`config.mk`:
```
export PLATFORM = ihp-sg13g2
export DESIGN_NAME = pipeline_sequencer
export DESIGN_NICKNAME = d
export VERILOG_FILES = /design/src/rtl/pipe_seq_pkg.sv /design/src/rtl/load_use_detect.sv /design/src/rtl/pipeline_sequencer.sv
export SDC_FILE = /design/constraint.sdc
export NUM_CORES = 1
export LEC_CHECK = 0
export BUFFER_PORTS_ARGS = -buffer_cell sg13g2_buf_2
export CAP_MARGIN = 20
export CORE_AREA = 20 20 83 86
export DETAILED_ROUTE_END_ITERATION = 12
export DIE_AREA = 0 0 103 106
export MAX_ROUTING_LAYER = Metal4
export PLACE_DENSITY = 0.67
export RECOVER_POWER = 50
export SETUP_SLACK_MARGIN = 0.05
export SLEW_MARGIN = 40
export SYNTH_ARGS = -nofsm -noshare
export SYNTH_HDL_FRONTEND = slang
export SYNTH_SLANG_ARGS = --single-unit
```
`constraint.sdc`:
```
create_clock -name clk -period 1.1 [get_ports clk]
set_input_delay 0.22 -clock clk [delete_from_list [all_inputs] [get_ports clk]]
set_output_delay 0.22 -clock clk [all_outputs]
set_load 0.05 [all_outputs]
```
`src/rtl/pipe_seq_pkg.sv`:
```
// pipe_seq_pkg: shared state encoding and drain-counter sizing for pipeline_sequencer
package pipe_seq_pkg;
  typedef enum logic [1:0] {PS_IDLE, PS_RUN, PS_DRAIN, PS_DONE} pipe_state_e;
  function automatic int drain_w(input int dc);
    return $clog2(dc + 1);
  endfunction
endpackage

```
`src/rtl/load_use_detect.sv`:
```
// load_use_detect: flags a load in EX whose destination feeds an operand read in ID
module load_use_detect #(
  parameter int REG_ADDR_W = 3
) (
  input  logic                  i_ex_memread,
  input  logic [REG_ADDR_W-1:0] i_ex_rd,
  input  logic [REG_ADDR_W-1:0] i_id_rs,
  input  logic [REG_ADDR_W-1:0] i_id_rd,
  input  logic                  i_id_uses_rs,
  input  logic                  i_id_uses_rd,
  output logic                  o_stall
);
  assign o_stall = i_ex_memread & ((i_id_uses_rs & (i_ex_rd == i_id_rs)) | (i_id_uses_rd & (i_ex_rd == i_id_rd)));
endmodule

```
`src/rtl/pipeline_sequencer.sv`:
```
// pipeline_sequencer: start/run/drain/done controller driving IF/ID and ID/EX enables, flushes and bubbles; PIPE_SEQ_PERF_EN enables the perf counters
import pipe_seq_pkg::*;
module pipeline_sequencer #(
  parameter int NUM_STAGES   = 5,
  parameter int REG_ADDR_W   = 3,
  parameter int DRAIN_CYCLES = NUM_STAGES - 2,
  parameter int CNT_W        = 16
) (
  input  logic                  clk,
  input  logic                  reset,
  input  logic                  start,
  input  logic                  halt_id,
  input  logic                  branch_id,
  input  logic                  exc_req,
  input  logic [REG_ADDR_W-1:0] id_rs,
  input  logic [REG_ADDR_W-1:0] id_rd,
  input  logic                  id_uses_rs,
  input  logic                  id_uses_rd,
  input  logic                  ex_memread,
  input  logic [REG_ADDR_W-1:0] ex_rd,
  output logic                  pc_en,
  output logic                  ifid_en,
  output logic                  ifid_flush,
  output logic                  idex_bubble,
  output logic                  exmem_kill,
  output logic                  running,
  output logic                  done,
  output logic                  exc_flag,
  output logic [CNT_W-1:0]      cycle_count,
  output logic [CNT_W-1:0]      stall_count
);
  localparam int DW = drain_w(DRAIN_CYCLES);
  if (NUM_STAGES < 3 || DRAIN_CYCLES < 1) begin : g_bad_cfg
    $error("pipeline_sequencer: NUM_STAGES must be >=3 and DRAIN_CYCLES >=1");
  end
  pipe_state_e r_state, w_next;
  logic [DW-1:0] r_drain;
  logic r_exc;
  logic w_stall, w_start, w_launch;
  load_use_detect #(.REG_ADDR_W(REG_ADDR_W)) u_lud (
    .i_ex_memread(ex_memread),
    .i_ex_rd     (ex_rd),
    .i_id_rs     (id_rs),
    .i_id_rd     (id_rd),
    .i_id_uses_rs(id_uses_rs),
    .i_id_uses_rd(id_uses_rd),
    .o_stall     (w_stall)
  );
  // reset beats a coincident start, so start is masked while reset is high
  assign w_start  = start & ~reset;
  assign w_launch = w_start & ((r_state == PS_IDLE) | (r_state == PS_DONE));
  assign running  = r_state == PS_RUN;
  assign done     = r_state == PS_DONE;
  assign exc_flag = r_exc;
  // next state and pipeline controls; exception outranks halt, halt outranks branch, and a stall defers both
  always_comb begin
    w_next      = r_state;
    pc_en       = 1'b0;
    ifid_en     = 1'b0;
    ifid_flush  = 1'b0;
    idex_bubble = 1'b0;
    exmem_kill  = 1'b0;
    case (r_state)
      PS_IDLE, PS_DONE: begin
        ifid_flush  = w_start;
        idex_bubble = w_start;
        w_next      = w_start ? PS_RUN : r_state;
      end
      PS_RUN: begin
        pc_en       = ~w_stall;
        ifid_en     = ~w_stall;
        idex_bubble = w_stall;
        if (exc_req) begin
          ifid_flush  = 1'b1;
          idex_bubble = 1'b1;
          exmem_kill  = 1'b1;
          pc_en       = 1'b0;
          w_next      = PS_DRAIN;
        end else if (halt_id && !w_stall) begin
          ifid_flush  = 1'b1;
          idex_bubble = 1'b1;
          pc_en       = 1'b0;
          w_next      = PS_DRAIN;
        end else if (branch_id && !w_stall) begin
          ifid_flush = 1'b1;
        end
      end
      default: begin
        ifid_flush  = 1'b1;
        idex_bubble = 1'b1;
        w_next      = (r_drain == '0) ? PS_DONE : PS_DRAIN;
      end
    endcase
  end
  // state, drain countdown (preloaded every RUN cycle so it is ready on entry) and sticky exception flag
  always_ff @(posedge clk) begin
    if (reset) begin
      r_state <= PS_IDLE;
      r_drain <= '0;
      r_exc   <= 1'b0;
    end else begin
      r_state <= w_next;
      r_drain <= (r_state == PS_RUN) ? DW'(DRAIN_CYCLES - 1) : (r_drain != '0) ? r_drain - DW'(1) : r_drain;
      r_exc   <= w_launch ? 1'b0 : (running & exc_req) ? 1'b1 : r_exc;
    end
  end
`ifdef PIPE_SEQ_PERF_EN
  logic [CNT_W-1:0] r_cyc, r_stl;
  // saturating perf counters, cleared by reset or a new run
  always_ff @(posedge clk) begin
    if (reset || w_launch) begin
      r_cyc <= '0;
      r_stl <= '0;
    end else begin
      if ((running || r_state == PS_DRAIN) && !(&r_cyc)) r_cyc <= r_cyc + CNT_W'(1);
      if (running && w_stall && !(&r_stl)) r_stl <= r_stl + CNT_W'(1);
    end
  end
  assign cycle_count = r_cyc;
  assign stall_count = r_stl;
`else
  assign cycle_count = '0;
  assign stall_count = '0;
`endif
endmodule
```
==> metrics, run 1 <==
number of buffers inserted during clock tree synthesis=3; top cells by count, synth=buf_1, a21oi_1, inv_1; worst skew pair latency=0.14 ns; post-synthesis sequential area ratio=25.6%; Final Hold Fails=0; library cell occupying the most area in the post-synthesis netlist=dfrbpq_1; number of global-route vias before repair=603; non-filler instance count after layout=139; tightest hold margin=0.253 ns; yosys warns=1; number of buffers on the longest clock path=2; level count of the clock H-tree=1; wire length of the first global-routing pass=4150 um; post-layout minimum cycle time=1.18 ns; via total after detailed routing=548; internal power=520 uW; endpoint class of the critical path=output pin; aggregate routed wire length=2960 um; fraction of power consumed by sequential logic=33.1%; average wire per cell in the routed design=21.3 um; Post-Syn Area=958 um^2; HPWL after detailed placement=2510 um; most common flop cell mapped by yosys=dfrbpq_1; area of the core region=3770 um^2; final-layout setup total negative slack=-0.200 ns; path type of the worst min-delay path=in -> reg; relative contribution of the clock network to total power=11.4%; gr usage total=5.16%; Critical Setup Path Class=reg -> out; Num Clock Sinks=5; effective utilization at floorplan=25.4%; crit share post-route=107%; Post-Place Cells=126; leading cell type by number of instances after synthesis=buf_1; clock slew seen by the registers of the worst setup and hold paths=0.03 ns; Sw Ratio=39.6%; required time at the worst-slack endpoint=0.88 ns; Synth Register Bits=5; final setup slack of the worst path=-0.0766 ns; number of tap cells inserted=0; number of pins exceeding their max-slew limit in the final report=0; Vert. Die Dim=106 um; initial antenna violation count=0; area overhead of the layout relative to synthesis=72.3%; floorplan row count=16; run status=finished with violations; Post-layout nets=158; Via-to-Cell Ratio=3.94; CP arrival=0.96 ns; share of cells above drive strength 1=29.5%; Clock Root Buffer=buf_2; power density of the placed cells=522 nW/um^2; leakage power total=0.145 uW; synthesized instance count=87; mean instance size in the synthesized netlist=11.0 um^2; I/O Buffers=25; Routed Antenna Nets=0; failing checks=negative setup slack; final number of setup-violating endpoints=3; I/O pin count=58; combinational share of power=55.5%; die boundary width=103 um; cell types occupying the most area after synthesis=dfrbpq_1, buf_1, a21oi_1; gpl congestion=0.772; Tightest Pin Transition=0.115 ns; number of buffers inserted by hold repair at cts=0; number of detailed-route iterations in the first pass=4; peak ir drop on the vdd network=2850 uV; max cap viols=0; Psw=341 uW; Iter 0 DRT Violations=41; remaining max-slew budget at the tightest pin=95.4%; DRC violations left=0; top fanout value on the critical path=3; worst setup skew after layout=0.00123 ns; top cell type's share of synthesized area=25.6%; setup repair after global routing missed its margin=true; count of different cell masters after synthesis=24; number of diodes added for antenna fixing=0; Die ar.=10900 um^2; total grt overflow=0; largest net degree at the start of global routing=7; pins over their fanout limit=0; Setup crit start kind=register; CTS tree=done; Fmax achieved=0.850 GHz
## stage by stage
| step | util [%] | total power, uW | setup slack, ns | area [um^2] |
|---|---|---|---|---|
| after floorplan | - | 574 | -0.587 | 1230 |
| after global placement | 34.6 | 651 | -0.111 | 1300 |
| after detailed placement | 34.6 | 653 | -0.122 | 1300 |
| after CTS | 38.8 | 815 | -0.0992 | 1460 |
| after global routing | 43.8 | 905 | -0.156 | 1650 |
| final | 43.8 | 861 | -0.0766 | 1650 |
## cells in the final DEF, fill, tap and decap left out, types with 3 or more instances in the layout
cell      instances
tielo            32
buf_2            21
buf_1            15
buf_8             8
a21oi_1           6
inv_1             5
o21ai_1           5
tiehi             5
nor2_1            4
xnor2_1           3
xor2_1            3
dfrbpq_1          3
buf_16            3
## registers in the layout, indices dropped and copies added, names as in the netlist
signal    cells
r_drain       2
r_state       2
exc_flag      1
## cells by family (layout without fill, tap and decap cells)
kind of cell	count (synthesis)	after routing	share of synthesized area, %
flops	5	5	25.6
buf+inv	38	55	27.7
xor+xnor	6	6	9.09
other cells	2	37	1.52
simple gates	20	20	19.7
compound gates	16	16	16.5
## worst max-delay path, cell delays in order (launching register included)
cell and delay, ns:
dfrbpq_2 0.19, buf_2 0.08, nor2b_2 0.10, or3_1 0.11
a22oi_1 0.06, o21ai_1 0.12, buf_4 0.16
## final timing paths
check | slack, ns | to | startpoint | depth (start not counted)
worst max-delay path | -0.08 | ifid_flush | r_state[1] | 6
worst max register to register | 0.17 | r_state[1] | r_state[1] | 6
worst min register to register | 0.28 | r_drain[0] | r_drain[0] | 1
worst min-delay path | 0.25 | r_state[0] | halt_id | 2
## power groups by stage
stage                     Clock, uW  Combinational, uW  Sequential (uW)
final                          98.5                478              285
after detailed placement          0                363              291
after floorplan                   0                281              293
after global placement            0                361              290
after global routing            109                510              286
after CTS                       101                430              284
## metal layers
layer	wire length [um]	track usage [%]	vias up
Metal5	0	-	-
Metal4	43	0	0
Metal3	1480	6.55	10
Metal2	1440	8.37	215
Metal1	-	-	323
## area by class of cell
cell class / count / area (um^2)
multi-input combinational: 42 / 450
clock buffer: 3 / 27.2
timing repair buffer: 45 / 611
inverter: 6 / 39.9
tie: 37 / 269
clock inverter: 1 / 5.44
fill: 240 / 2120
sequential: 5 / 249
## repair_timing
item,in CTS,in global routing
setup endpoints to repair,6,6
pin swaps,2,9
resized for setup,13,13
cloned,0,0
setup buffers,7,2
No activity file was read; power rests on OpenSTA's default activity.
==> run 2, diff against run 1 <==
SETUP_SLACK_MARGIN = 0.4   (was 0.05)
==> metrics, run 2 (synthesis results as in run 1) <==
run status=finished with violations; failing checks=negative setup slack; gr usage total=5.75%; number of global-route vias before repair=677; total grt overflow=0; count of cells along the worst hold path=2; length of routed wiring on Metal2=1540 um; number of pins exceeding their max-slew limit in the final report=0; final number of setup-violating endpoints=4; Iter 0 DRT Violations=29; peak ir drop on the vdd network=2800 uV; Worst Reg2Reg Path Length in Cells=5; Overall Power=930 uW; worst setup skew after layout=0.00207 ns; CTS tree=done; Routed Antenna Nets=0; wire length of the first global-routing pass=4610 um; area of the core region=3770 um^2; worst skew pair latency=0.14 ns; effective utilization at floorplan=25.4%; power density of the placed cells=528 nW/um^2; Fmax achieved=0.805 GHz; setup repair after global routing missed its margin=true; amount of wire on Metal4 after detailed routing=177 um; DRC violations left=0; share of cells above drive strength 1=30.8%; required time at the worst-slack endpoint=0.88 ns; clock slew seen by the registers of the worst setup and hold paths=0.03 ns; number of detailed-route iterations in the first pass=4; remaining max-slew budget at the tightest pin=92.3%; Post-layout nets=162; final setup slack of the worst path=-0.142 ns; largest net degree at the start of global routing=7; I/O Buffers=25; post-layout minimum cycle time=1.24 ns; leakage power total=0.142 uW; HPWL after detailed placement=2520 um; number of buffers inserted during clock tree synthesis=3; Final Hold Fails=0; max cap viols=0; via total after detailed routing=577; area overhead of the layout relative to synthesis=83.9%; top fanout value on the critical path=3; Via-to-Cell Ratio=4.03; non-filler instance count after layout=143; total Metal3 wirelength after detailed routing=1580 um; path type of the worst min-delay path=in -> reg; average wire per cell in the routed design=23.1 um; level count of the clock H-tree=1; Post-Place Cells=132; initial antenna violation count=0; number of diodes added for antenna fixing=0; endpoint class of the critical path=output pin; commonest non-fill, non-tap cells in the layout=tielo, buf_2, buf_1, buf_8, inv_1; number of buffers on the longest clock path=2; pins over their fanout limit=0; gpl congestion=0.755; most common cell after layout, fill and taps aside=tielo; Clock Root Buffer=buf_2; I/O pin count=58; aggregate routed wire length=3300 um; crit share post-route=113%; Vert. Die Dim=106 um; top routing layer in use=Metal4; Setup crit start kind=input pin; die boundary width=103 um; CP arrival=1.02 ns; floorplan row count=16; Tightest Pin Transition=0.193 ns; Die ar.=10900 um^2; Critical Setup Path Class=in -> out; number of tap cells inserted=0; Num Clock Sinks=5
run 2: worst paths after layout:
kind                  to        from  slack, ns
max          idex_bubble    ex_rd[2]      -0.14
min           r_state[0]     halt_id       0.25
max reg2reg   r_state[1]  r_state[1]       0.22
min reg2reg   r_drain[0]  r_drain[0]       0.28
run 2: worst max-delay path, cell delays in order:
cell and delay [ns]:
buf_8 0.06, xnor2_1 0.12, and4_1 0.10, a221oi_1 0.20, buf_2 0.15, a21oi_2 0.07
buf_8 0.10
run 2: layout make-up:
| cell class | count | area [um^2] |
|---|---|---|
| fill | 236 | 2010 |
| timing repair buffer | 49 | 717 |
| multi-input combinational | 42 | 457 |
| tie | 37 | 269 |
| sequential | 5 | 249 |
| inverter | 6 | 38.1 |
| clock buffer | 3 | 27.2 |
| clock inverter | 1 | 5.44 |
run 2: where the power goes:
part           switching [uW]  internal (uW)
combinational             301            239
sequential               12.1            276
clock                    45.7           56.1
total                     359            571
run 2: routing by layer:
metal,track usage (%),vias up
Metal1,-,333
Metal2,9.20,228
Metal3,7.01,16
Metal4,0.552,0
Metal5,-,-
run 2: repair_timing:
action,CTS,global route
setup buffers,6,1
endpoints found under the hold margin,0,0
endpoints found under the setup margin,12,13
hold buffers,0,0
pin swaps,7,9
resized for setup,24,14
run 2: metrics by stage:
stage / instance area [um^2] / util (%) / setup TNS, ns / worst slack [ns] / hold slack, ns
2_1_floorplan: 1230 / - / -2.14 / -0.587 / 0.249
3_3_place_gp: 1350 / 35.8 / -0.339 / -0.116 / 0.268
3_5_place_dp: 1350 / 35.8 / -0.473 / -0.163 / 0.272
4_1_cts: 1620 / 43.0 / -0.327 / -0.0977 / 0.249
5_1_grt: 1760 / 46.7 / -0.624 / -0.189 / 0.250
6_report: 1760 / 46.7 / -0.443 / -0.142 / 0.245
==> run 3, diff against run 2 <==
ABC_AREA = 1   (was unset)
PLACE_DENSITY = 0.66   (was 0.67)
==> metrics, run 3 <==
run status=finished with violations; failing checks=negative setup slack; tightest hold margin=0.228 ns; CP arrival=1.03 ns; cell area after layout=1740 um^2; wire length of the first global-routing pass=4620 um; number of buffers on the longest clock path=2; length of routed wiring on Metal2=2020 um; final setup slack of the worst path=-0.153 ns; endpoint class of the critical path=output pin; synthesized instance count=90; worst setup skew after layout=0.00482 ns; peak ir drop on the vdd network=2670 uV; Clock Root Buffer=buf_2; DRC violations left=0; post-synthesis sequential area ratio=26.1%; worst skew pair latency=0.14 ns; aggregate routed wire length=3360 um; number of tap cells inserted=0; Num Clock Sinks=5; leading cell type by number of instances after synthesis=buf_1; leakage power total=0.145 uW; number of pins exceeding their max-slew limit in the final report=0; top cell type's share of synthesized area=26.1%; clock slew seen by the registers of the worst setup and hold paths=0.04 ns; initial antenna violation count=0; power density of the placed cells=496 nW/um^2; number of diodes added for antenna fixing=0; count of different cell masters after synthesis=16; yosys warns=1; ordered list of cells on the worst path=buf_16, xor2_1, nor2_1, nand2_1, nand2_2, nand2_2, nand2_2, inv_4, o21ai_1, buf_4; Fmax achieved=0.798 GHz; Routed Antenna Nets=0; post-layout minimum cycle time=1.25 ns; library cell contributing the largest single delay on the critical path=buf_4; gr usage total=5.90%; cell types occupying the most area after synthesis=dfrbpq_1, buf_1, xor2_1; top fanout value on the critical path=3; via total after detailed routing=596; total grt overflow=0; area overhead of the layout relative to synthesis=85.3%; Via-to-Cell Ratio=4.17; effective utilization at floorplan=24.9%; remaining max-slew budget at the tightest pin=95.0%; share of cells above drive strength 1=39.9%; average wire per cell in the routed design=23.5 um; I/O Buffers=25; library cell occupying the most area in the post-synthesis netlist=dfrbpq_1; area of the core region=3770 um^2; Post-layout nets=162; CTS tree=done; pins over their fanout limit=0; floorplan row count=16; level count of the clock H-tree=1; setup repair after global routing missed its margin=true; I/O pin count=58; Post-Syn Area=940 um^2; Vert. Die Dim=106 um; path type of the worst min-delay path=in -> reg; largest net degree at the start of global routing=6; most common flop cell mapped by yosys=dfrbpq_1; Synth Register Bits=5; number of global-route vias before repair=659; most common cell after layout, fill and taps aside=tielo; final number of setup-violating endpoints=5; Critical Setup Path Class=in -> out; max cap viols=0; crit share post-route=114%; number of detailed-route iterations in the first pass=4; number of buffers inserted during clock tree synthesis=3; Max stage delay on crit path=0.16 ns; Final Hold Fails=0; required time at the worst-slack endpoint=0.88 ns; most common cell type on the critical path=nand2_2; gpl congestion=0.661; mean instance size in the synthesized netlist=10.4 um^2; amount of wire on Metal4 after detailed routing=109 um; Tightest Pin Transition=0.124 ns; total Metal3 wirelength after detailed routing=1230 um; HPWL after detailed placement=2510 um; Iter 0 DRT Violations=35; area of placed instances=1230 um^2; Setup crit start kind=input pin; top cells by count, synth=buf_1, nand2_1, inv_1, nor2_1, xor2_1; commonest non-fill, non-tap cells in the layout=tielo, buf_2, buf_1, buf_8, nand2_2; die boundary width=103 um; Die ar.=10900 um^2
run 3: cell count changes after synthesis, sizes merged, moves of 2 or more:
cell / change
nand2: +13
nor2: +4
and2: -3
a22oi: -2
xnor2: -3
a21oi: -2
inv: +3
xor2: +3
run 3: critical path: cells and delay by family:
kind	cells	cell delay [ns]
AO/OA/AOI/OAI	1	0.12
XOR/XNOR	1	0.11
buffers and inverters	3	0.26
AND/OR/NAND/NOR	5	0.33
run 3: timing repair:
action                                  4_1_cts  5_1_grt
hold buffers                                  0        0
setup buffers                                14        3
resized for setup                            28       17
pin swaps                                    11       13
gates cloned                                  0        0
endpoints found under the setup margin       11       12
run 3: through the flow:
| step | cells | total power [uW] | setup TNS [ns] | utilization (%) | setup WS [ns] |
|---|---|---|---|---|---|
| 6_report | 143 | 863 | -0.637 | 46.2 | -0.153 |
| 5_1_grt | 143 | 903 | -1.06 | 46.2 | -0.250 |
| 4_1_cts | 140 | 802 | -0.327 | 41.9 | -0.114 |
| 3_5_place_dp | 122 | 594 | -0.444 | 32.6 | -0.153 |
| 3_3_place_gp | 122 | 591 | -0.318 | 32.6 | -0.120 |
| 2_1_floorplan | 125 | 541 | -0.384 | - | -0.175 |
run 3: power breakdown:
| group | internal, uW | total, uW | switching (uW) |
|---|---|---|---|
| Sequential | 270 | 280 | 9.64 |
| Clock | 56.2 | 104 | 47.6 |
| Combinational | 193 | 480 | 286 |
| Total | 520 | 863 | 344 |
run 3: cells by family after synthesis:
| group | after synthesis | synth area share, % |
|---|---|---|
| xor gates and xnor gates | 6 | 9.27 |
| AOI/OAI and AO/OA | 9 | 8.69 |
| DFF | 5 | 26.1 |
| other | 2 | 1.54 |
| and+or+nand+nor | 27 | 24.1 |
| buffers and inverters | 41 | 30.3 |
run 3: cell type report:
type	count	area, um^2
flip-flops and latches	5	250
tie cells	37	269
fillers	219	2030
clock buffers	3	27.2
clock inverters	1	5.44
repair buffers	46	688
multi-input cells	42	439
inverters	9	63.5
run 3: worst paths after layout:
check,startpoint,to,slack (ns),cells after the start
min reg2reg,r_drain[0],r_drain[0],0.29,1
max,ex_rd[0],idex_bubble,-0.15,10
min,start,exc_flag,0.23,2
max reg2reg,r_state[0],r_state[1],-0.03,11
run 3: routing by layer:
layer	GRT usage [%]	up-vias	share of wire [%]
Metal2	11.4	268	60
Metal1	-	312	-
Metal3	6.16	16	37
Metal5	-	-	0
Metal4	0	0	3.2
